The PDK used here is ASAP7 with modified .lib files: the timing, capacitance and power values were changed, while the .lef, .gds and wire RC files are unchanged. All results below are for the modified .lib, and differ from what the original PDK gives.

### config.mk
export PLATFORM = asap7
export DESIGN_NAME = bcd_serializer_100
export DESIGN_NICKNAME = d
export VERILOG_FILES = /design/src/rtl/bcd_pkg.sv /design/src/rtl/bcd_lzc.sv /design/src/rtl/bcd_serializer_100.sv
export SDC_FILE = /design/constraint.sdc
export NUM_CORES = 1
export LEC_CHECK = 0
export BUFFER_PORTS_ARGS = -buffer_cell BUFx2_ASAP7_75t_R
export CELL_PAD_IN_SITES_DETAIL_PLACEMENT = 1
export CELL_PAD_IN_SITES_GLOBAL_PLACEMENT = 2
export CORE_UTILIZATION = 37
export CORNER = WC
export CTS_CLUSTER_SIZE = 12
export DETAILED_ROUTE_END_ITERATION = 10
export PLACE_DENSITY_LB_ADDON = 0.1
export RECOVER_POWER = 100
export SLEW_MARGIN = 20
export SYNTH_ARGS = -nofsm -noshare
export SYNTH_HDL_FRONTEND = slang
export SYNTH_HIERARCHICAL = 1
export SYNTH_MINIMUM_KEEP_SIZE = 0
export SYNTH_SLANG_ARGS = --single-unit
export WC_NLDM_LIB_FILES = /design/modified/asap7sc7p5t_AO_RVT_SS_nldm_211120.lib /design/modified/asap7sc7p5t_INVBUF_RVT_SS_nldm_220122.lib /design/modified/asap7sc7p5t_OA_RVT_SS_nldm_211120.lib /design/modified/asap7sc7p5t_SIMPLE_RVT_SS_nldm_211120.lib /design/modified/asap7sc7p5t_SEQ_RVT_SS_nldm_220123.lib
### constraint.sdc
# times in ps, capacitances in fF
create_clock -name clk -period 805 [get_ports clk]
set_clock_uncertainty 15 [all_clocks]
set_input_delay 80.5 -clock clk [delete_from_list [all_inputs] [get_ports clk]]
set_output_delay 80.5 -clock clk [all_outputs]
set_load 0.5 [all_outputs]
### src/rtl/bcd_pkg.sv
// Shared constants, FSM state type and digit helpers for the 100-digit BCD serializer.
// Leading-zero suppression is selected with the BCD_LZS_EN macro in the top module.
package bcd_pkg;

  localparam int BCD_WIDTH  = 4;
  localparam int NUM_DIGITS = 100;
  localparam int SUM_WIDTH  = 400;
  localparam int BCD_MAX    = 9;
  localparam int IDX_WIDTH  = 7;

  // Beat index 100 is the decimal carry; 99..0 address the packed digits.
  localparam logic [IDX_WIDTH-1:0] CARRY_IDX = 7'd100;

  typedef enum logic [0:0] {
    IDLE = 1'b0,
    SEND = 1'b1
  } bcd_state_e;

  function automatic logic [BCD_WIDTH-1:0] bcd_digit_at(
    input logic [SUM_WIDTH-1:0] sum,
    input logic                 cout,
    input logic [IDX_WIDTH-1:0] idx
  );
    logic [BCD_WIDTH-1:0] digit;
    if (idx >= CARRY_IDX) begin
      digit = {3'b000, cout};
    end else begin
      digit = sum[{idx, 2'b00} +: BCD_WIDTH];
    end
    return digit;
  endfunction

  function automatic logic bcd_is_invalid(input logic [BCD_WIDTH-1:0] digit);
    return (digit > 4'(BCD_MAX));
  endfunction

endpackage

### src/rtl/bcd_lzc.sv
// Combinational priority encoder: index of the most significant non-zero BCD digit
// (0 when every digit is zero). Only instantiated when BCD_LZS_EN is defined.
module bcd_lzc
  import bcd_pkg::*;
(
  input  logic [SUM_WIDTH-1:0] digits,
  output logic [IDX_WIDTH-1:0] msd_idx
);

  // Ascending scan so the highest non-zero digit is the last one to win.
  always_comb begin
    msd_idx = 7'd0;
    for (int i = 0; i < NUM_DIGITS; i++) begin
      if (digits[i*BCD_WIDTH +: BCD_WIDTH] != 4'd0) begin
        msd_idx = 7'(i);
      end else begin
        msd_idx = msd_idx;
      end
    end
  end

endmodule

### src/rtl/bcd_serializer_100.sv
// Captures a 100-digit BCD sum plus carry and streams it most significant digit first.
// Define BCD_LZS_EN to enable leading-zero suppression (carry beat only when cout = 1).
module bcd_serializer_100
  import bcd_pkg::*;
(
  input  logic                 clk,
  input  logic                 rst_n,
  input  logic                 in_valid,
  output logic                 in_ready,
  input  logic [SUM_WIDTH-1:0] in_sum,
  input  logic                 in_cout,
  output logic                 out_valid,
  input  logic                 out_ready,
  output logic [BCD_WIDTH-1:0] out_digit,
  output logic                 out_last,
  output logic                 out_err,
  output logic                 busy
);

  bcd_state_e           state_q, state_d;
  logic [SUM_WIDTH-1:0] sum_q, sum_d;
  logic                 cout_q, cout_d;
  logic [IDX_WIDTH-1:0] idx_q, idx_d;
  logic                 valid_q, valid_d;
  logic [BCD_WIDTH-1:0] digit_q, digit_d;
  logic                 last_q, last_d;
  logic                 err_q, err_d;

  logic                 capture_s;
  logic                 accept_s;
  logic                 final_beat_s;
  logic [IDX_WIDTH-1:0] start_idx_s;
  logic [IDX_WIDTH-1:0] next_idx_s;
  logic [BCD_WIDTH-1:0] next_digit_s;

`ifdef BCD_LZS_EN
  logic [IDX_WIDTH-1:0] msd_idx_s;

  bcd_lzc u_lzc (
    .digits  (in_sum),
    .msd_idx (msd_idx_s)
  );

  assign start_idx_s = in_cout ? CARRY_IDX : msd_idx_s;
`else
  assign start_idx_s = CARRY_IDX;
`endif

  assign capture_s    = in_valid && (state_q == IDLE);
  assign accept_s     = valid_q && out_ready;
  assign final_beat_s = (idx_q == 7'd0);
  // Guarded against wrap: only used when the current index is non-zero.
  assign next_idx_s   = final_beat_s ? 7'd0 : (idx_q - 7'd1);

  always_ff @(posedge clk) begin
    if (!rst_n) begin
      state_q <= IDLE;
    end else begin
      state_q <= state_d;
    end
  end

  always_comb begin
    state_d = state_q;
    case (state_q)
      IDLE: begin
        if (capture_s) begin
          state_d = SEND;
        end else begin
          state_d = IDLE;
        end
      end
      SEND: begin
        if (accept_s && final_beat_s) begin
          state_d = IDLE;
        end else begin
          state_d = SEND;
        end
      end
      default: state_d = IDLE;
    endcase
  end

  always_comb begin
    sum_d        = sum_q;
    cout_d       = cout_q;
    idx_d        = idx_q;
    valid_d      = valid_q;
    digit_d      = digit_q;
    last_d       = last_q;
    err_d        = err_q;
    next_digit_s = 4'd0;
    case (state_q)
      IDLE: begin
        if (capture_s) begin
          next_digit_s = bcd_digit_at(in_sum, in_cout, start_idx_s);
          sum_d        = in_sum;
          cout_d       = in_cout;
          idx_d        = start_idx_s;
          valid_d      = 1'b1;
          digit_d      = next_digit_s;
          last_d       = (start_idx_s == 7'd0);
          err_d        = bcd_is_invalid(next_digit_s);
        end else begin
          valid_d = 1'b0;
        end
      end
      SEND: begin
        if (accept_s && final_beat_s) begin
          valid_d = 1'b0;
          digit_d = 4'd0;
          last_d  = 1'b0;
          err_d   = 1'b0;
        end else if (accept_s) begin
          next_digit_s = bcd_digit_at(sum_q, cout_q, next_idx_s);
          idx_d        = next_idx_s;
          digit_d      = next_digit_s;
          last_d       = (next_idx_s == 7'd0);
          err_d        = bcd_is_invalid(next_digit_s);
        end else begin
          valid_d = valid_q;
        end
      end
      default: begin
        valid_d = 1'b0;
        last_d  = 1'b0;
        err_d   = 1'b0;
      end
    endcase
  end

  always_ff @(posedge clk) begin
    if (!rst_n) begin
      sum_q   <= '0;
      cout_q  <= 1'b0;
      idx_q   <= 7'd0;
      valid_q <= 1'b0;
      digit_q <= 4'd0;
      last_q  <= 1'b0;
      err_q   <= 1'b0;
    end else begin
      sum_q   <= sum_d;
      cout_q  <= cout_d;
      idx_q   <= idx_d;
      valid_q <= valid_d;
      digit_q <= digit_d;
      last_q  <= last_d;
      err_q   <= err_d;
    end
  end

  assign in_ready  = (state_q == IDLE);
  assign busy      = (state_q == SEND);
  assign out_valid = valid_q;
  assign out_digit = digit_q;
  assign out_last  = last_q;
  assign out_err   = err_q;

endmodule

### asap7_excerpts/config.mk
# From asap7/config.mk (excerpt)
# The design's config.mk overrides what is set with ?=.
export DONT_USE_CELLS          = *x1p*_ASAP7* *xp*_ASAP7*
export DONT_USE_CELLS          += SDF* ICG*
export PLACE_DENSITY ?= 0.60
export MIN_ROUTING_LAYER       ?= M2
export MIN_CLK_ROUTING_LAYER   ?= M4
export MAX_ROUTING_LAYER       ?= M7
### asap7_excerpts/tech.lef
# From asap7/lef/asap7_tech_1x_201209.lef (excerpt)
LAYER M1
  TYPE ROUTING ;
  DIRECTION VERTICAL ;
  PITCH 0.036 ;
  WIDTH 0.018 ;
END M1
LAYER M2
  TYPE ROUTING ;
  DIRECTION HORIZONTAL ;
  WIDTH 0.018 ;
  PITCH 0.045 0.036 ;
END M2
LAYER M3
  TYPE ROUTING ;
  DIRECTION VERTICAL ;
  PITCH 0.036 ;
  WIDTH 0.018 ;
END M3
LAYER M4
  TYPE ROUTING ;
  DIRECTION HORIZONTAL ;
  PITCH 0.048 ;
  WIDTH 0.024 ;
END M4
LAYER M5
  TYPE ROUTING ;
  DIRECTION VERTICAL ;
  PITCH 0.048 ;
  WIDTH 0.024 ;
END M5
LAYER M6
  TYPE ROUTING ;
  DIRECTION HORIZONTAL ;
  PITCH 0.064 ;
  WIDTH 0.032 ;
END M6
LAYER M7
  TYPE ROUTING ;
  DIRECTION VERTICAL ;
  PITCH 0.064 ;
  WIDTH 0.032 ;
  TYPE ROUTING ;
  DIRECTION VERTICAL ;
END M7
# From asap7/lef/asap7sc7p5t_28_R_1x_220121a.lef (excerpt)
SITE asap7sc7p5t
  CLASS CORE ;
  SIZE 0.054 BY 0.270 ;
END asap7sc7p5t
### asap7_excerpts/setRC.tcl
# From asap7/setRC.tcl (excerpt)
# Resistance in kohm and capacitance in fF, per um of wire. Final timing uses extracted values instead.
set_layer_rc -layer M2 -resistance 4.62311E-02 -capacitance 1.84542E-01
set_layer_rc -layer M3 -resistance 3.63251E-02 -capacitance 1.53955E-01
set_layer_rc -layer M4 -resistance 2.03083E-02 -capacitance 1.89434E-01
set_layer_rc -layer M5 -resistance 1.93005E-02 -capacitance 1.71593E-01
set_layer_rc -layer M6 -resistance 1.18619E-02 -capacitance 1.76146E-01
set_layer_rc -layer M7 -resistance 1.25311E-02 -capacitance 1.47030E-01
set_wire_rc -signal -resistance 3.23151E-02 -capacitance 1.73323E-01
set_wire_rc -clock -resistance 5.13971E-02 -capacitance 1.44549E-01
### asap7_excerpts/modified/cells.lib
/* modified .lib: these are not the original PDK's values */
/* Excerpt of the modified library that the flow read. It holds, for a selection of cell families,
   the type with the most instances after synthesis of the first run. Some cells of the worst setup
   path after layout of the first run are included. Delay tables are given for some arcs of that
   path, cut to the rows and columns near its slews and loads. Where several tables fit an arc's
   edges, the slowest sets its delay; tables that set no delay on this path are left out. Further
   tables are examples, with their first few index points only. All files have the units and
   conditions of the first. Other cells, attributes and tables are omitted. */
/* /design/modified/asap7sc7p5t_AO_RVT_SS_nldm_211120.lib (modified) */
library (asap7sc7p5t_AO_RVT_SS_nldm_211120) {
  delay_model : table_lookup;
  capacitive_load_unit (1,ff);
  leakage_power_unit : "1pW";
  time_unit : "1ps";
  voltage_unit : "1V";
  input_threshold_pct_fall : 50;
  input_threshold_pct_rise : 50;
  nom_voltage : 0.63;
  output_threshold_pct_fall : 50;
  output_threshold_pct_rise : 50;
  slew_lower_threshold_pct_fall : 10;
  slew_lower_threshold_pct_rise : 10;
  slew_upper_threshold_pct_fall : 90;
  slew_upper_threshold_pct_rise : 90;
  lu_table_template (delay_template_7x7_x1) {
    variable_1 : input_net_transition;
    variable_2 : total_output_net_capacitance;
  }
  cell (AO21x1_ASAP7_75t_R) {
    area : 0.08748;
    leakage_power () {
      value : 638.228;
    }
    pin (Y) {
      direction : output;
      function : "(A1 * A2) + (B)";
      max_capacitance : 46.08;
    }
    pin (A1) {
      direction : input;
      capacitance : 0.44762;
      rise_capacitance : 0.44762;
      fall_capacitance : 0.441142;
    }
    pin (A2) {
      direction : input;
      capacitance : 0.459579;
      rise_capacitance : 0.459372;
      fall_capacitance : 0.459579;
    }
    pin (B) {
      direction : input;
      capacitance : 0.460353;
      rise_capacitance : 0.457047;
      fall_capacitance : 0.460353;
    }
  }
  cell (AOI21x1_ASAP7_75t_R) {
    area : 0.11664;
    pin (Y) {
      direction : output;
      function : "(!A1 * !B) + (!A2 * !B)";
      max_capacitance : 23.04;
      timing () {
        related_pin : "A1";
        timing_sense : negative_unate;
        timing_type : combinational;
        cell_rise (delay_template_7x7_x1) {
          index_1 ("10, 20, 40");
          index_2 ("1.44, 2.88, 5.76");
          values ( \
            "25.844, 37.5523, 60.6924", \
            "28.8632, 40.6777, 63.9542", \
            "34.2739, 46.6661, 70.0967" \
          );
        }
      }
    }
    pin (A1) {
      direction : input;
      capacitance : 0.895621;
      rise_capacitance : 0.888105;
      fall_capacitance : 0.895621;
    }
    pin (A2) {
      direction : input;
      capacitance : 0.770256;
      rise_capacitance : 0.770256;
      fall_capacitance : 0.7683;
    }
    pin (B) {
      direction : input;
      capacitance : 0.927724;
      rise_capacitance : 0.927724;
      fall_capacitance : 0.925889;
    }
  }
}
/* /design/modified/asap7sc7p5t_INVBUF_RVT_SS_nldm_220122.lib (modified) */
library (asap7sc7p5t_INVBUF_RVT_SS_nldm_211120) {
  lu_table_template (delay_template_7x7_x1) {
    variable_1 : input_net_transition;
    variable_2 : total_output_net_capacitance;
  }
  power_lut_template (power_template_7x7_x1) {
    variable_1 : input_transition_time;
    variable_2 : total_output_net_capacitance;
  }
  cell (BUFx2_ASAP7_75t_R) {
    area : 0.0729;
    leakage_power () {
      value : 1018.39;
    }
    pin (Y) {
      direction : output;
      function : "A";
      max_capacitance : 92.16;
      internal_power () {
        related_pin : "A";
        rise_power (power_template_7x7_x1) {
          index_1 ("5, 10");
          index_2 ("1.44, 2.88");
          values ( \
            "0.214986, 0.224778", \
            "0.212014, 0.221478" \
          );
        }
      }
    }
    pin (A) {
      direction : input;
      capacitance : 0.460915;
      rise_capacitance : 0.460915;
      fall_capacitance : 0.460801;
    }
  }
  cell (BUFx6f_ASAP7_75t_R) {
    area : 0.1458;
    pin (Y) {
      direction : output;
      function : "A";
      max_capacitance : 184.32;
      timing () {
        related_pin : "A";
        timing_sense : positive_unate;
        timing_type : combinational;
        cell_fall (delay_template_7x7_x1) {
          index_1 ("40, 80");
          index_2 ("11.52, 23.04");
          values ( \
            "46.0536, 56.3119", \
            "57.0985, 67.5933" \
          );
        }
      }
    }
    pin (A) {
      direction : input;
      capacitance : 1.01851;
      rise_capacitance : 1.01851;
      fall_capacitance : 1.0174;
    }
  }
  cell (INVx1_ASAP7_75t_R) {
    area : 0.04374;
    leakage_power () {
      value : 304.078;
    }
    pin (Y) {
      direction : output;
      function : "!A";
      max_capacitance : 46.08;
      timing () {
        related_pin : "A";
        timing_sense : negative_unate;
        timing_type : combinational;
        cell_rise (delay_template_7x7_x1) {
          index_1 ("5, 10, 20");
          index_2 ("0.72, 1.44");
          values ( \
            "10.9296, 16.0856", \
            "12.8761, 18.0676", \
            "16.731, 22.0317" \
          );
        }
      }
    }
    pin (A) {
      direction : input;
      capacitance : 0.607704;
      rise_capacitance : 0.607704;
      fall_capacitance : 0.607018;
    }
  }
}
/* /design/modified/asap7sc7p5t_OA_RVT_SS_nldm_211120.lib (modified) */
library (asap7sc7p5t_OA_RVT_SS_nldm_211120) {
  lu_table_template (delay_template_7x7_x1) {
    variable_1 : input_net_transition;
    variable_2 : total_output_net_capacitance;
  }
  power_lut_template (power_template_7x7_x1) {
    variable_1 : input_transition_time;
    variable_2 : total_output_net_capacitance;
  }
  cell (OA211x2_ASAP7_75t_R) {
    area : 0.11664;
    leakage_power () {
      value : 1212.15;
    }
    pin (Y) {
      direction : output;
      function : "(A1 * B * C) + (A2 * B * C)";
      max_capacitance : 92.16;
      internal_power () {
        related_pin : "C";
        when : "(!A1 * A2 * B)";
        rise_power (power_template_7x7_x1) {
          index_1 ("5, 10, 20");
          index_2 ("1.44, 2.88, 5.76");
          values ( \
            "0.161508, 0.165741, 0.171759", \
            "0.160749, 0.164994, 0.171068", \
            "0.159412, 0.163994, 0.169982" \
          );
        }
      }
    }
    pin (A1) {
      direction : input;
      capacitance : 0.461568;
      rise_capacitance : 0.459055;
      fall_capacitance : 0.461568;
    }
    pin (A2) {
      direction : input;
      capacitance : 0.491031;
      rise_capacitance : 0.491031;
      fall_capacitance : 0.490572;
    }
    pin (B) {
      direction : input;
      capacitance : 0.372241;
      rise_capacitance : 0.372241;
      fall_capacitance : 0.367134;
    }
    pin (C) {
      direction : input;
      capacitance : 0.382659;
      rise_capacitance : 0.382659;
      fall_capacitance : 0.375634;
    }
  }
  cell (OA221x2_ASAP7_75t_R) {
    area : 0.23328;
    pin (Y) {
      direction : output;
      function : "(A1 * B1 * C) + (A1 * B2 * C) + (A2 * B1 * C) + (A2 * B2 * C)";
      max_capacitance : 92.16;
      timing () {
        related_pin : "B2";
        timing_sense : positive_unate;
        timing_type : combinational;
        when : "(A1 * !A2 * !B1 * C)";
        cell_rise (delay_template_7x7_x1) {
          index_1 ("5, 10, 20");
          index_2 ("1.44, 2.88, 5.76");
          values ( \
            "26.6925, 31.7734, 40.5991", \
            "27.8577, 32.9307, 41.7601", \
            "30.0592, 35.1305, 43.9515" \
          );
        }
      }
    }
    pin (A1) {
      direction : input;
      capacitance : 0.819464;
      rise_capacitance : 0.819464;
      fall_capacitance : 0.810768;
    }
    pin (A2) {
      direction : input;
      capacitance : 0.879952;
      rise_capacitance : 0.879952;
      fall_capacitance : 0.86646;
    }
    pin (B1) {
      direction : input;
      capacitance : 0.800792;
      rise_capacitance : 0.800792;
      fall_capacitance : 0.794188;
    }
    pin (B2) {
      direction : input;
      capacitance : 0.864103;
      rise_capacitance : 0.864103;
      fall_capacitance : 0.852514;
    }
    pin (C) {
      direction : input;
      capacitance : 0.856159;
      rise_capacitance : 0.856159;
      fall_capacitance : 0.855919;
    }
  }
}
/* /design/modified/asap7sc7p5t_SIMPLE_RVT_SS_nldm_211120.lib (modified) */
library (asap7sc7p5t_SIMPLE_RVT_SS_nldm_211120) {
  lu_table_template (delay_template_7x7_x1) {
    variable_1 : input_net_transition;
    variable_2 : total_output_net_capacitance;
  }
  cell (AND2x2_ASAP7_75t_R) {
    area : 0.08748;
    leakage_power () {
      value : 1332.49;
    }
    pin (Y) {
      direction : output;
      function : "(A * B)";
      max_capacitance : 92.16;
      timing () {
        related_pin : "A";
        timing_sense : positive_unate;
        timing_type : combinational;
        cell_fall (delay_template_7x7_x1) {
          index_1 ("20, 40, 80");
          index_2 ("1.44, 2.88");
          values ( \
            "47.8178, 54.3275", \
            "57.9666, 64.4519", \
            "74.5831, 81.3901" \
          );
        }
      }
    }
    pin (A) {
      direction : input;
      capacitance : 0.402746;
      rise_capacitance : 0.402746;
      fall_capacitance : 0.393439;
    }
    pin (B) {
      direction : input;
      capacitance : 0.441349;
      rise_capacitance : 0.440899;
      fall_capacitance : 0.441349;
    }
  }
  cell (NAND2x1_ASAP7_75t_R) {
    area : 0.08748;
    leakage_power () {
      value : 622.139;
    }
    pin (Y) {
      direction : output;
      function : "(!A) + (!B)";
      max_capacitance : 46.08;
      timing () {
        related_pin : "A";
        timing_sense : negative_unate;
        timing_type : combinational;
        cell_rise (delay_template_7x7_x1) {
          index_1 ("5, 10");
          index_2 ("0.72, 1.44, 2.88");
          values ( \
            "20.6818, 27.2397, 40.0792", \
            "22.9535, 29.5678, 42.4605" \
          );
        }
      }
    }
    pin (A) {
      direction : input;
      capacitance : 0.795413;
      rise_capacitance : 0.795413;
      fall_capacitance : 0.767481;
    }
    pin (B) {
      direction : input;
      capacitance : 0.795022;
      rise_capacitance : 0.794943;
      fall_capacitance : 0.795022;
    }
  }
  cell (NOR2x1_ASAP7_75t_R) {
    area : 0.08748;
    leakage_power () {
      value : 689.79;
    }
    pin (Y) {
      direction : output;
      function : "(!A * !B)";
      max_capacitance : 46.08;
      timing () {
        related_pin : "A";
        timing_sense : negative_unate;
        timing_type : combinational;
        cell_rise (delay_template_7x7_x1) {
          index_1 ("5, 10");
          index_2 ("0.72, 1.44, 2.88");
          values ( \
            "15.0603, 20.0824, 30.017", \
            "16.8229, 21.8823, 31.8577" \
          );
        }
      }
    }
    pin (A) {
      direction : input;
      capacitance : 0.836782;
      rise_capacitance : 0.812652;
      fall_capacitance : 0.836782;
    }
    pin (B) {
      direction : input;
      capacitance : 0.850532;
      rise_capacitance : 0.850532;
      fall_capacitance : 0.848999;
    }
  }
  cell (OR3x1_ASAP7_75t_R) {
    area : 0.08748;
    leakage_power () {
      value : 600.87;
    }
    pin (Y) {
      direction : output;
      function : "(A) + (B) + (C)";
      max_capacitance : 46.08;
      timing () {
        related_pin : "A";
        timing_sense : positive_unate;
        timing_type : combinational;
        cell_rise (delay_template_7x7_x1) {
          index_1 ("10, 20");
          index_2 ("0.72, 1.44, 2.88");
          values ( \
            "21.4159, 26.4148, 35.9918", \
            "24.9659, 29.9383, 39.4065" \
          );
        }
      }
    }
    pin (A) {
      direction : input;
      capacitance : 0.543687;
      rise_capacitance : 0.543687;
      fall_capacitance : 0.542955;
    }
    pin (B) {
      direction : input;
      capacitance : 0.505794;
      rise_capacitance : 0.499266;
      fall_capacitance : 0.505794;
    }
    pin (C) {
      direction : input;
      capacitance : 0.50631;
      rise_capacitance : 0.497465;
      fall_capacitance : 0.50631;
    }
  }
  cell (XNOR2x2_ASAP7_75t_R) {
    area : 0.16038;
    leakage_power () {
      value : 2131.97;
    }
    pin (Y) {
      direction : output;
      function : "(A * B) + (!A * !B)";
      max_capacitance : 92.16;
      timing () {
        related_pin : "A";
        timing_sense : positive_unate;
        timing_type : combinational;
        when : "B";
        cell_rise (delay_template_7x7_x1) {
          index_1 ("5, 10, 20");
          index_2 ("1.44, 2.88, 5.76");
          values ( \
            "29.3256, 34.7376, 44.0887", \
            "30.5426, 35.9566, 45.3085", \
            "32.9413, 38.3453, 47.7002" \
          );
        }
      }
    }
    pin (A) {
      direction : input;
      capacitance : 0.974366;
      rise_capacitance : 0.973487;
      fall_capacitance : 0.974366;
    }
    pin (B) {
      direction : input;
      capacitance : 0.927494;
      rise_capacitance : 0.927494;
      fall_capacitance : 0.83554;
    }
  }
}
/* /design/modified/asap7sc7p5t_SEQ_RVT_SS_nldm_220123.lib (modified) */
library (asap7sc7p5t_SEQ_RVT_SS_nldm_220123) {
  lu_table_template (delay_template_7x7) {
    variable_1 : input_net_transition;
    variable_2 : total_output_net_capacitance;
  }
  power_lut_template (passive_power_template_7x1) {
    variable_1 : input_transition_time;
  }
  cell (DFFHQNx1_ASAP7_75t_R) {
    area : 0.2916;
    leakage_power () {
      value : 2329.7;
    }
    pin (QN) {
      direction : output;
      function : "IQN";
      max_capacitance : 46.08;
    }
    pin (CLK) {
      direction : input;
      capacitance : 0.348378;
      rise_capacitance : 0.348322;
      fall_capacitance : 0.348378;
      internal_power () {
        when : "(!D * !QN)";
        fall_power (passive_power_template_7x1) {
          index_1 ("5, 10, 20");
          values ( \
            "0.491919, 0.489627, 0.485161" \
          );
        }
      }
    }
    pin (D) {
      direction : input;
      capacitance : 0.409286;
      rise_capacitance : 0.409286;
      fall_capacitance : 0.404552;
    }
    ff (IQN,IQNN) {
      clocked_on : "CLK";
      next_state : "!D";
    }
  }
  cell (DFFHQNx3_ASAP7_75t_R) {
    area : 0.32076;
    pin (QN) {
      direction : output;
      function : "IQN";
      max_capacitance : 92.16;
      timing () {
        related_pin : "CLK";
        timing_sense : non_unate;
        timing_type : rising_edge;
        cell_fall (delay_template_7x7) {
          index_1 ("10, 20");
          index_2 ("1.44, 2.88");
          values ( \
            "138.473, 148.855", \
            "143.28, 153.669" \
          );
        }
      }
    }
    pin (CLK) {
      direction : input;
      capacitance : 0.34903;
      rise_capacitance : 0.34903;
      fall_capacitance : 0.348545;
    }
    pin (D) {
      direction : input;
      capacitance : 0.409531;
      rise_capacitance : 0.409531;
      fall_capacitance : 0.404777;
    }
    ff (IQN,IQNN) {
      clocked_on : "CLK";
      next_state : "!D";
    }
  }
}
# results with the modified .lib
# ---- Cells and area after synthesis of the first run, for the excerpt's cell types
# cell_type n total_area_um2
set synth_cell_usage {}
lappend synth_cell_usage {BUFx2 620 45.198}
lappend synth_cell_usage {OA211x2 441 51.438}
lappend synth_cell_usage {DFFHQNx1 416 121.306}
lappend synth_cell_usage {NAND2x1 414 36.217}
lappend synth_cell_usage {AO21x1 161 14.084}
lappend synth_cell_usage {AND2x2 81 7.086}
lappend synth_cell_usage {INVx1 49 2.143}
lappend synth_cell_usage {OR3x1 41 3.587}
lappend synth_cell_usage {AOI21x1 15 1.750}
lappend synth_cell_usage {NOR2x1 9 0.787}
lappend synth_cell_usage {OA221x2 2 0.467}
lappend synth_cell_usage {XNOR2x2 2 0.321}
lappend synth_cell_usage {BUFx6f 1 0.146}
lappend synth_cell_usage {{other types (26)} 291 36.771}
lappend synth_cell_usage {total 2543 321.299}

# ---- Worst setup path after layout of the first run, arc by arc
# Extracted parasitics: loads include the wires, and delays are computed at the effective capacitance, not at the whole load.
dict set report layout_launch {
  kind {reg2reg}
  launch_clock_arrival_ps 132.7
}
# cell_type arc edge_in_out input_wire_delay_ps in_slew_ps fanout load_cap_fF arc_delay_ps
set layout_arcs {}
lappend layout_arcs {DFFHQNx3 CLK->QN rise->fall 0.0 16.8 2 1.61 143.0}
lappend layout_arcs {BUFx6f A->Y fall->fall 0.1 60.8 17 14.95 53.0}
lappend layout_arcs {AND2x2 A->Y fall->fall 4.2 39.5 3 2.06 60.4}
lappend layout_arcs {AOI21x1 A1->Y fall->rise 0.2 26.2 2 2.65 40.5}
lappend layout_arcs {BUFx6f A->Y rise->rise 0.3 64.7 13 9.40 47.4}
lappend layout_arcs {BUFx6f A->Y rise->rise 1.4 32.1 34 23.92 48.7}
lappend layout_arcs {BUFx2 A->Y rise->rise 14.0 82.7 8 5.19 62.4}
lappend layout_arcs {OA211x2 A2->Y rise->rise 0.2 46.5 1 0.79 40.5}
lappend layout_arcs {OR3x1 A->Y rise->rise 0.1 17.5 1 0.55 22.9}
lappend layout_arcs {AND5x1 C->Y rise->rise 0.0 13.5 1 1.47 86.7}
lappend layout_arcs {OA31x2 A3->Y rise->rise 0.2 47.8 1 1.01 41.5}
lappend layout_arcs {OA221x2 B2->Y rise->rise 0.1 18.5 2 1.65 30.4}
lappend layout_arcs {OA21x2 A1->Y rise->rise 0.2 17.8 1 0.85 27.9}
lappend layout_arcs {OA21x2 B->Y rise->rise 0.1 15.6 1 0.49 26.4}
dict set report layout_path_end {
  t_arrival_ps 885.3
  t_required_ps 902.1
  path_slack_ps 16.8
}

# results with the modified .lib
==> impl_results.md, run 1 <==
* Inst Count DP at 2688
* Area of the die at 990 um^2
* Number of buffers created by CTS at 40
* Clock-pin slew reported for the worst setup and hold paths after clock tree synthesis at 17 ps
* Global Route M4 Usage at 3.27%
* Initial detailed-routing violation count at 644
* Worst slew pin tran at 372 ps
* Synth-to-layout area growth at 21.5%
* Total area of multi-input combinational cells at 152 um^2
* Synthesized area at 321 um^2
* GRT Overall Usage at 12.8%
* Mean area per synthesized cell at 0.126 um^2
* Total chip power at 1640 uW
* Insertion delay of the later-clocked pin in the worst-skew pair at 135 ps
* Count of distinct cell types in the synthesized netlist at 39
* Total Wirelength at 11.0 mm
* Final TNS setup at 0 ps
* Worst reg-to-reg path cell count at 13
* Share of post-route cells with drive strength above 1 at 60.0%
* Final-layout worst hold slack at 7.27 ps
* Worst-case setup margin in the final layout at 16.8 ps
* Data arrival at the endpoint of the critical path at 885 ps
* Top post-synthesis cells by area: DFFHQNx1_ASAP7_75t_R, OA211x2_ASAP7_75t_R, BUFx2_ASAP7_75t_R, NAND2x1_ASAP7_75t_R, AO21x1_ASAP7_75t_R
* Detail Route M3 WL at 5.17 mm
* Power density over the cells at 4190 nW/um^2
* Number of standard cells in the layout, taps in and fillers out at 3480
* Internal Pwr Total at 1280 uW
* Starting density of the core at 37.4%
* Number of rows in the core area at 108
* Data required time at the worst endpoint at 902 ps
* Buffer levels on the longest clock path at 3
* Nets at 3606
* Most Used Layer, Global Route: M2
* Static leakage at 2.63 uW
* Global-route wire length before repair at 15.5 mm
* Number of synthesized register bits at 416
* Root buffer cell: BUFx8_ASAP7_75t_R
* TritonCTS clock tree: built
* Largest net degree at the start of global routing at 99
* Setup Crit Path Kind: reg -> reg
* Placer Congestion at 0.599
* Violations in the final reports: max-slew violations
* Critical path capture point type: flip-flop
* Relative slew slack at -16.1%
* Sequential standard cell area at 121 um^2
* Core Area at 858 um^2
* Flop pwr share at 37.8%
* Remaining global-route overflow at 0
* Via count at 26500
* Number of ports placed on the die boundary at 414
* Drt first pass iters at 5
* CP max-delay cell: DFFHQNx3_ASAP7_75t_R
* Worst slack, placed at 19.5 ps
* Clock sink count at 416
* Final number of max-transition violations at 15
* Count of buffers from port buffering at 413
* Most frequent cells in the layout: BUFx2_ASAP7_75t_R, OA211x2_ASAP7_75t_R, NAND2x1_ASAP7_75t_R
* Hold Path Origin: in_sum[364]
* VDD IR max at 1.58 mV
* Number of nets produced by synthesis at 2948
* Switching component of the power at 358 uW
* Final Hold Vio Count at 0
* Share of Yosys cell area claimed by the top area cell type at 37.8%
* DRC errors left at 0
* Seq/Total Area, Yosys at 37.8%
* Gate power share at 27.2%
* Most common library cell in the layout ignoring fill and taps: BUFx2_ASAP7_75t_R
* Number of instances in the synthesized netlist at 2543
* Antenna cell count at 0
* Most common cell type on the critical path: BUFx6f_ASAP7_75t_R
* CTS H-tree depth at 2
* Via count of the first global-routing pass at 24200
* Synth warnings at 32
* RR Endpoint: out_err
* Min-Delay Path Class: in -> reg
* Biggest fanout along the worst timing path at 34
* Switching Share at 21.9%
* M2 Routed Length at 4.55 mm
* Die width at 31.5 um
* Tmin final at 788 ps
* Post-DR vias/cell at 7.62
* ANT nets after route at 0
* R2R Path Start: idx_q[1]
* Result of the run: finished, violations left
* Wire per inst at 3.17 um
* Chip height at 31.5 um
* Filler Cell Count at 5667
* Post-detailed-placement half-perimeter wirelength at 7.83 mm
* M2 usage at 30.7%
* M3 track demand over resource at 24.9%
* Clock power frac at 35.0%
* Critical path's largest stage delay at 143 ps
* Hold worst-path end: sum_q[364]
* Fmax at 1270 MHz
* Buffer count from post-CTS setup fixing at 0
* Crit start category: flip-flop
* Worst hold path stage count at 3
* Count of endpoints failing setup in the final report at 0
* Final Cycle Share at 97.9%
* DR WL M4 at 850 um
* Number of max-cap violations at 0
* Library cell occupying the most area in the post-synthesis netlist: DFFHQNx1_ASAP7_75t_R
* Worst-path cell chain: BUFx6f -> AND2x2 -> AOI21x1 -> BUFx6f -> BUFx6f -> BUFx2 -> OA211x2 -> OR3x1 -> AND5x1 -> OA31x2 -> OA221x2 -> OA21x2 -> OA21x2
* Internal reg-to-reg setup slack at 17 ps
* Setup repair after global routing missed its margin: no
==> worst max-delay path, delay by kind of cell, from the launching register on <==
| kind | cells | cell delay [ps] |
|---|---|---|
| buffers and inverters | 4 | 211 |
| AO/OA/AOI/OAI | 6 | 207 |
| AND/OR/NAND/NOR | 3 | 170 |
| flip-flops | 1 | 143 |
==> power by group through the flow <==
stage | clock network, uW | logic, uW | registers, uW
final | 572 | 445 | 619
after floorplan | 0 | 336 | 619
after global placement | 0 | 371 | 632
after detailed placement | 0 | 372 | 631
after CTS | 577 | 423 | 619
after global routing | 593 | 461 | 620
==> area by class of cell <==
class	count	share of cell area [%]
Clock buffer	49	3.33
Inverter	49	0.553
Sequential cell	416	31.1
Clock inverter	1	0.0149
Multi-Input combinational cell	1449	38.9
Tap cell	271	2.02
Timing Repair Buffer	1245	24.1
==> sequential cells by signal, indices dropped and copies added (netlist names) <==
name and flops:
cout_q 1, sum_q 400, busy 1, out_valid 1, out_last 1, idx_q 7, out_digit 4, out_err 1
==> synth_stat cells (all sizes together) <==
cell type / instances
AND2: 81
AND3: 27
AND4: 8
AND5: 8
AO21: 161
AO211: 1
AO22: 12
AO221: 61
AO222: 2
AO31: 1
AO32: 10
AO33: 4
AOI21: 15
AOI211: 10
AOI22: 4
AOI221: 16
BUF: 629
DFFHQN: 416
INV: 49
NAND2: 414
NAND3: 3
NOR2: 9
OA21: 42
OA211: 441
OA22: 2
OA221: 2
OA31: 7
OA33: 4
OAI21: 14
OAI22: 1
OR2: 34
OR3: 41
OR4: 9
OR5: 2
XNOR2: 2
XOR2: 1
==> metrics by stage <==
stage	area (um^2)	util [%]
final	390	45.5
after global routing	390	45.5
after CTS	377	43.9
after detailed placement	324	37.7
after global placement	324	37.7
after floorplan	321	-
==> metal layers <==
layer | part of all wire [%] | vias to the layer above
M6 | 0 | 2
M3 | 47 | 1500
M1 | - | 9905
M5 | 4.3 | 2
M4 | 7.7 | 347
M7 | 0 | -
M2 | 41 | 14700
==> how the worst max path moves through the flow <==
stage	slack, ps	to	start	cells after the start
after floorplan	100	out_digit[1]	idx_q[6]	12
after global placement	20	out_err	idx_q[0]	10
after detailed placement	19	out_err	idx_q[0]	10
after CTS	15	out_err	idx_q[0]	10
after global routing	5	out_err	idx_q[1]	13
final	17	out_err	idx_q[1]	13
==> timing repair <==
item,CTS,global route
gates resized for setup,0,1
setup endpoints to repair,0,1
endpoints found under the hold margin,373,100
hold buffers,548,194
==> cells by family after synthesis <==
logic type      after synthesis  share of synthesized area [%]
compound gates              810                           29.5
buf+inv                     678                           15.0
simple gates                636                           17.6
flops                       416                           37.8
xor+xnor                      3                          0.150
(Power assumes the default switching activity.)
==> run 2: changes to the inputs <==
--- a/config.mk
+++ b/config.mk
@@ -12,6 +12,7 @@
 export CORNER = WC
 export CTS_CLUSTER_SIZE = 12
 export DETAILED_ROUTE_END_ITERATION = 10
+export GPL_TIMING_DRIVEN = 0
 export PLACE_DENSITY_LB_ADDON = 0.1
 export RECOVER_POWER = 100
 export SLEW_MARGIN = 20
# results with the modified .lib
==> impl_results.md, run 2 (synthesis results as in run 1) <==
* Tmin final at 805 ps (was 788 ps)
* Critical path capture point type: flip-flop (unchanged)
* Count of buffers from port buffering at 412 (was 413)
* Gate power share at 30.2% (was 27.2%)
* Nets at 3782 (was 3606)
* Clock power frac at 33.2% (was 35.0%)
* Global-route wire length before repair at 18.7 mm (was 15.5 mm)
* Design Area, Final at 401 um^2 (was 390 um^2)
* R2R Path Start: idx_q[6] (was idx_q[1])
* Final-layout worst hold slack at 18.4 ps (was 7.27 ps)
* Most frequent cells in the layout: BUFx2_ASAP7_75t_R, OA211x2_ASAP7_75t_R, DFFHQNx1_ASAP7_75t_R (was BUFx2_ASAP7_75t_R, OA211x2_ASAP7_75t_R, NAND2x1_ASAP7_75t_R)
* Count of endpoints failing setup in the final report at 0 (unchanged)
* Result of the run: finished clean (was finished, violations left)
* Fmax at 1240 MHz (was 1270 MHz)
* Launch point of the worst path: idx_q[6] (was idx_q[1])
* VDD IR max at 1.99 mV (was 1.58 mV)
* CP max-delay cell: DFFHQNx1_ASAP7_75t_R (was DFFHQNx3_ASAP7_75t_R)
* Data required time at the worst endpoint at 905 ps (was 902 ps)
* Largest net degree at the start of global routing at 13 (was 99)
* Wire per inst at 3.79 um (was 3.17 um)
* Number of ports placed on the die boundary at 414 (unchanged)
* Internal Pwr Total at 1280 uW (about the same)
* Hold Path Origin: in_sum[375] (was in_sum[364])
* Setup Crit Path Kind: reg -> reg (unchanged)
* Via count at 29200 (was 26500)
* Core Area at 858 um^2 (unchanged)
* TritonCTS clock tree: built (unchanged)
* Drt first pass iters at 4 (was 5)
* Switching component of the power at 400 uW (was 358 uW)
* Worst slew pin tran at 212 ps (was 372 ps)
* Remaining global-route overflow at 0 (unchanged)
* Starting density of the core at 37.4% (unchanged)
* Insertion delay of the later-clocked pin in the worst-skew pair at 139 ps (was 135 ps)
* Switching Share at 23.7% (was 21.9%)
* Chip height at 31.5 um (unchanged)
* Final Cycle Share at 100% (was 97.9%)
* Number of flip-flops in the largest register at 400 (unchanged)
* Biggest fanout along the worst timing path at 10 (was 34)
* Root buffer cell: BUFx8_ASAP7_75t_R (unchanged)
* Number of buffers created by CTS at 40 (unchanged)
* Antenna cell count at 0 (unchanged)
* Flop pwr share at 36.7% (was 37.8%)
* DRC errors left at 0 (unchanged)
* Data arrival at the endpoint of the critical path at 904 ps (was 885 ps)
* Power density over the cells at 4200 nW/um^2 (was 4190 nW/um^2)
* Total area of multi-input combinational cells at 152 um^2 (about the same)
* Crit start category: flip-flop (unchanged)
* Min-Delay Path Class: in -> reg (unchanged)
* Critical path's largest stage delay at 103 ps (was 143 ps)
* Static leakage at 2.81 uW (was 2.63 uW)
* Most common cell type on the critical path: OA21x2_ASAP7_75t_R (was BUFx6f_ASAP7_75t_R)
* Post-detailed-placement half-perimeter wirelength at 10.1 mm (was 7.83 mm)
* Final Hold Vio Count at 0 (unchanged)
* CTS H-tree depth at 2 (unchanged)
* Initial detailed-routing violation count at 732 (was 644)
* Post-DR vias/cell at 8.01 (was 7.62)
* Die width at 31.5 um (unchanged)
* Filler Cell Count at 5951 (was 5667)
* Placed Area at 359 um^2 (was 324 um^2)
* Placer Congestion at 0.644 (was 0.599)
* Setup repair after global routing missed its margin: no (unchanged)
* Clock sink count at 416 (unchanged)
* Clock-pin slew reported for the worst setup and hold paths after clock tree synthesis at 17 ps (about the same)
* GRT Overall Usage at 16.2% (was 12.8%)
* Number of max-cap violations at 0 (unchanged)
* Area of the die at 990 um^2 (unchanged)
* Sequential standard cell area at 121 um^2 (about the same)
* Most common library cell in the layout ignoring fill and taps: BUFx2_ASAP7_75t_R (unchanged)
* Synth-to-layout area growth at 24.9% (was 21.5%)
* Buffer levels on the longest clock path at 3 (unchanged)
* Largest register by flop count: sum_q (unchanged)
* ANT nets after route at 0 (unchanged)
* Final number of max-transition violations at 0 (was 15)
* Share of post-route cells with drive strength above 1 at 62.1% (was 60.0%)
* Worst-path cell chain: BUFx4f -> AND4x1 -> BUFx6f -> BUFx2 -> BUFx3 -> AOI211x1 -> AOI211x1 -> AO31x2 -> AO32x1 -> OA21x2 -> OA221x2 -> OA21x2 -> OA21x2 (was BUFx6f -> AND2x2 -> AOI21x1 -> BUFx6f -> BUFx6f -> BUFx2 -> OA211x2 -> OR3x1 -> AND5x1 -> OA31x2 -> OA221x2 -> OA21x2 -> OA21x2)
* Number of rows in the core area at 108 (unchanged)
* Total Wirelength at 13.8 mm (was 11.0 mm)
* Via count of the first global-routing pass at 27000 (was 24200)
* Relative slew slack at 33.7% (was -16.1%)
-- run 2: cell count changes in the layout (fill, tap and decap cells not counted), sizes merged --
cell,delta
CKINVDC,+2
BUF,+167
-- run 2: area by class of cell --
cell class | count | area share (%)
inverters | 49 | 0.545
clock buffers | 40 | 3.01
clock inverters | 3 | 0.182
well taps | 271 | 1.97
flip-flops and latches | 416 | 30.2
plain buffers | 629 | 11.7
multi-input cells | 1449 | 38.0
repair buffers | 792 | 14.4
-- run 2: repair_timing --
action / 4_1_cts / 5_1_grt
endpoints found under the hold margin: 373 / 0
pin swaps: 2 / 1
hold buffers: 372 / 0
endpoints found under the setup margin: 5 / 4
setup buffers: 6 / 2
resized for setup: 27 / 30
-- run 2: metal layers --
| metal | track usage (%) | vias up | share of wire, % | wire, um |
|---|---|---|---|---|
| M1 | - | 10200 | - | - |
| M2 | 36.4 | 16200 | 37 | 5160 |
| M3 | 32.5 | 2245 | 46 | 6410 |
| M4 | 5.39 | 461 | 11 | 1570 |
| M5 | 4.53 | 12 | 4.7 | 643 |
| M6 | 0.00623 | 4 | 0.022 | 3 |
| M7 | 0.251 | - | 0.18 | 25 |
-- run 2: power groups by stage --
stage          clock network, uW  registers (uW)  logic, uW
2_1_floorplan                  0             619        336
3_3_place_gp                   0             630        453
3_5_place_dp                   0             630        456
4_1_cts                      561             618        497
5_1_grt                      577             619        519
6_report                     559             618        508
-- run 2: metrics by stage --
| stage | setup slack (ps) | util [%] | setup TNS (ps) | total power (uW) | std cells |
|---|---|---|---|---|---|
| after global placement | -70.5 | 41.9 | -284 | 1080 | 3226 |
| final | 0.384 | 46.8 | 0 | 1680 | 3649 |
| after global routing | 0.113 | 46.8 | 0 | 1710 | 3649 |
| after CTS | 0.560 | 46.7 | 0 | 1680 | 3647 |
| after detailed placement | -75.9 | 41.9 | -300 | 1090 | 3226 |
| after floorplan | 99.7 | - | 0 | 955 | 2543 |
-- run 2: worst paths after layout --
kind         cells past startpoint  slack (ps)         end
max                             13         0.4     out_err
min reg2reg                      2         132   out_valid
max reg2reg                     13         0.4     out_err
min                              4          18  sum_q[375]
-- run 2: worst max-delay path: cells and delay by family (launching register included) --
family | cells | cell delay [ps]
AND/OR/NAND/NOR | 1 | 70
buffers and inverters | 4 | 219
flip-flops | 1 | 103
AO/OA/AOI/OAI | 8 | 366
==> run 3: changes to the inputs <==
--- a/config.mk
+++ b/config.mk
@@ -8,6 +8,7 @@
 export BUFFER_PORTS_ARGS = -buffer_cell BUFx2_ASAP7_75t_R
 export CELL_PAD_IN_SITES_DETAIL_PLACEMENT = 1
 export CELL_PAD_IN_SITES_GLOBAL_PLACEMENT = 2
+export CORE_ASPECT_RATIO = 1.4
 export CORE_UTILIZATION = 37
 export CORNER = WC
 export CTS_CLUSTER_SIZE = 12
# results with the modified .lib
==> impl_results.md, run 3 (synthesis results as in run 1) <==
* Result of the run: finished, violations left (was finished clean)
* Violations in the final reports: negative setup slack
* Area of the die at 992 um^2 (was 990 um^2)
* Buffer levels on the longest clock path at 3 (unchanged)
* Via count at 29200 (about the same)
* Critical path's largest stage delay at 120 ps (was 103 ps)
* Most common library cell in the layout ignoring fill and taps: BUFx2_ASAP7_75t_R (unchanged)
* Largest net degree at the start of global routing at 13 (unchanged)
* Synth-to-layout area growth at 25.0% (was 24.9%)
* Most common cell type on the critical path: BUFx2_ASAP7_75t_R (was OA21x2_ASAP7_75t_R)
* Final TNS setup at -11.5 ps (was 0 ps)
* Final Hold Vio Count at 0 (unchanged)
* R2R Path Start: idx_q[2] (was idx_q[6])
* Number of ports placed on the die boundary at 414 (unchanged)
* Largest register by flop count: sum_q (unchanged)
* Worst-case setup margin in the final layout at -8.34 ps (was 0.384 ps)
* Nets at 3785 (was 3782)
* DRC errors left at 0 (unchanged)
* Antenna cell count at 0 (unchanged)
* Wire per inst at 3.79 um (about the same)
* Fmax at 1230 MHz (was 1240 MHz)
* Count of endpoints failing setup in the final report at 2 (was 0)
* Tmin final at 813 ps (was 805 ps)
* Clock sink count at 416 (unchanged)
* Placer Congestion at 0.658 (was 0.644)
* ANT nets after route at 0 (unchanged)
* Drt first pass iters at 4 (unchanged)
* Final Cycle Share at 101% (was 100%)
* Total Wirelength at 13.8 mm (about the same)
* Cell family with most CP delay: compound AO/OA/AOI/OAI gates (unchanged)
* Min-Delay Path Class: in -> reg (unchanged)
* Worst slack, placed at -53.4 ps (was -75.9 ps)
* CTS H-tree depth at 2 (unchanged)
* Global-route wire length before repair at 18.6 mm (was 18.7 mm)
* Relative slew slack at 29.8% (was 33.7%)
* Die width at 26.9 um (was 31.5 um)
* Crit start category: flip-flop (unchanged)
* Number of flip-flops in the largest register at 400 (unchanged)
* CP max-delay cell: DFFHQNx1_ASAP7_75t_R (unchanged)
* Remaining global-route overflow at 0 (unchanged)
* Post-detailed-placement half-perimeter wirelength at 10.2 mm (was 10.1 mm)
* Data required time at the worst endpoint at 914 ps (was 905 ps)
* TritonCTS clock tree: built (unchanged)
* Count of buffers from port buffering at 412 (unchanged)
* Inst Count DP at 3211 (was 3226)
* Chip height at 36.9 um (was 31.5 um)
* Insertion delay of the later-clocked pin in the worst-skew pair at 140 ps (was 139 ps)
* Starting density of the core at 37.4% (about the same)
* Worst slew pin tran at 225 ps (was 212 ps)
* GRT Overall Usage at 16.2% (about the same)
* Static leakage at 2.81 uW (about the same)
* Core Area at 858 um^2 (about the same)
* Number of max-cap violations at 0 (unchanged)
* Number of buffers created by CTS at 40 (unchanged)
* Setup Crit Path Kind: reg -> reg (unchanged)
* Number of standard cells in the layout, taps in and fillers out at 3638 (was 3649)
* Power density over the cells at 4230 nW/um^2 (was 4200 nW/um^2)
* Worst-path cell chain: BUFx2 -> NAND3x2 -> OAI21x1 -> BUFx2 -> BUFx2 -> AO32x1 -> OA31x2 -> AOI221x1 -> OR3x1 -> OA21x2 (was BUFx4f -> AND4x1 -> BUFx6f -> BUFx2 -> BUFx3 -> AOI211x1 -> AOI211x1 -> AO31x2 -> AO32x1 -> OA21x2 -> OA221x2 -> OA21x2 -> OA21x2)
* Hold Path Origin: in_sum[254] (was in_sum[375])
* DR WL M4 at 1.37 mm (was 1.57 mm)
* Biggest fanout along the worst timing path at 10 (unchanged)
* Share of post-route cells with drive strength above 1 at 62.2% (was 62.1%)
* Detail Route M3 WL at 6.74 mm (was 6.41 mm)
* Via count of the first global-routing pass at 26900 (was 27000)
* Most frequent cells in the layout: BUFx2_ASAP7_75t_R, OA211x2_ASAP7_75t_R, DFFHQNx1_ASAP7_75t_R (unchanged)
* VDD IR max at 1.67 mV (was 1.99 mV)
* Root buffer cell: BUFx8_ASAP7_75t_R (unchanged)
* Critical path capture point type: flip-flop (unchanged)
* M2 Routed Length at 4.98 mm (was 5.16 mm)
* Clock-pin slew reported for the worst setup and hold paths after clock tree synthesis at 18 ps (was 17 ps)
* Number of rows in the core area at 128 (was 108)
* Launch point of the worst path: idx_q[2] (was idx_q[6])
* Initial detailed-routing violation count at 674 (was 732)
* Crit path buf inv count at 3 (was 4)
* Final number of max-transition violations at 0 (unchanged)
* Post-DR vias/cell at 8.02 (was 8.01)
* Data arrival at the endpoint of the critical path at 923 ps (was 904 ps)
[run 3: path summary, 6_finish.rpt]
check / endpoint / slack (ps) / cells past startpoint
worst max register to register: out_err / -8 / 10
worst min register to register: out_valid / 125 / 2
worst min-delay path: sum_q[254] / 19 / 4
worst max-delay path: out_err / -8 / 10
[run 3: repair_timing]
item                       4_1_cts  5_1_grt
hold endpoints to repair       373        0
gates cloned                     0        0
resized for setup               27       29
hold buffers                   372        0
setup endpoints to repair        5        4
pin swaps                        1        4
setup buffers                    2       10
[run 3: final cells by class]
type | count | area, um^2
Fill cell | 5829 | 457
Multi-Input combinational cell | 1449 | 152
Sequential cell | 416 | 121
Timing Repair Buffer | 796 | 58.3
Buffer | 628 | 46.8
Clock buffer | 41 | 12.4
Tap cell | 256 | 7.46
Inverter | 49 | 2.17
Clock inverter | 3 | 0.700
[run 3: worst register-to-register path: cells and delay by family (launching register included)]
kind / cells / stage delay, ps
DFF: 1 / 119
buffers and inverters: 3 / 280
AOI/OAI and AO/OA: 5 / 284
and+or+nand+nor: 2 / 99
[run 3: power by group]
part	switching [uW]	internal (uW)	leakage [uW]
Clock	167	403	0.148
Sequential	31.0	585	0.865
Combinational	204	303	1.80
[run 3: routing by layer]
metal / part of all wire (%) / GRT usage [%]
M5: 5.1 / 5.13
M7: 0 / 0
M4: 9.9 / 4.54
M6: 0.051 / 0
M2: 36 / 34.8
M3: 49 / 34.0
[run 3: metrics by stage]
step	utilization, %	instance area, um^2	total power [uW]	hold slack (ps)
finish	46.8	402	1700	19.4
global route	46.8	402	1730	8.62
CTS	46.6	400	1680	11.2
detailed placement	41.8	359	1090	121
global placement	41.8	359	1080	119
floorplan	-	321	955	104
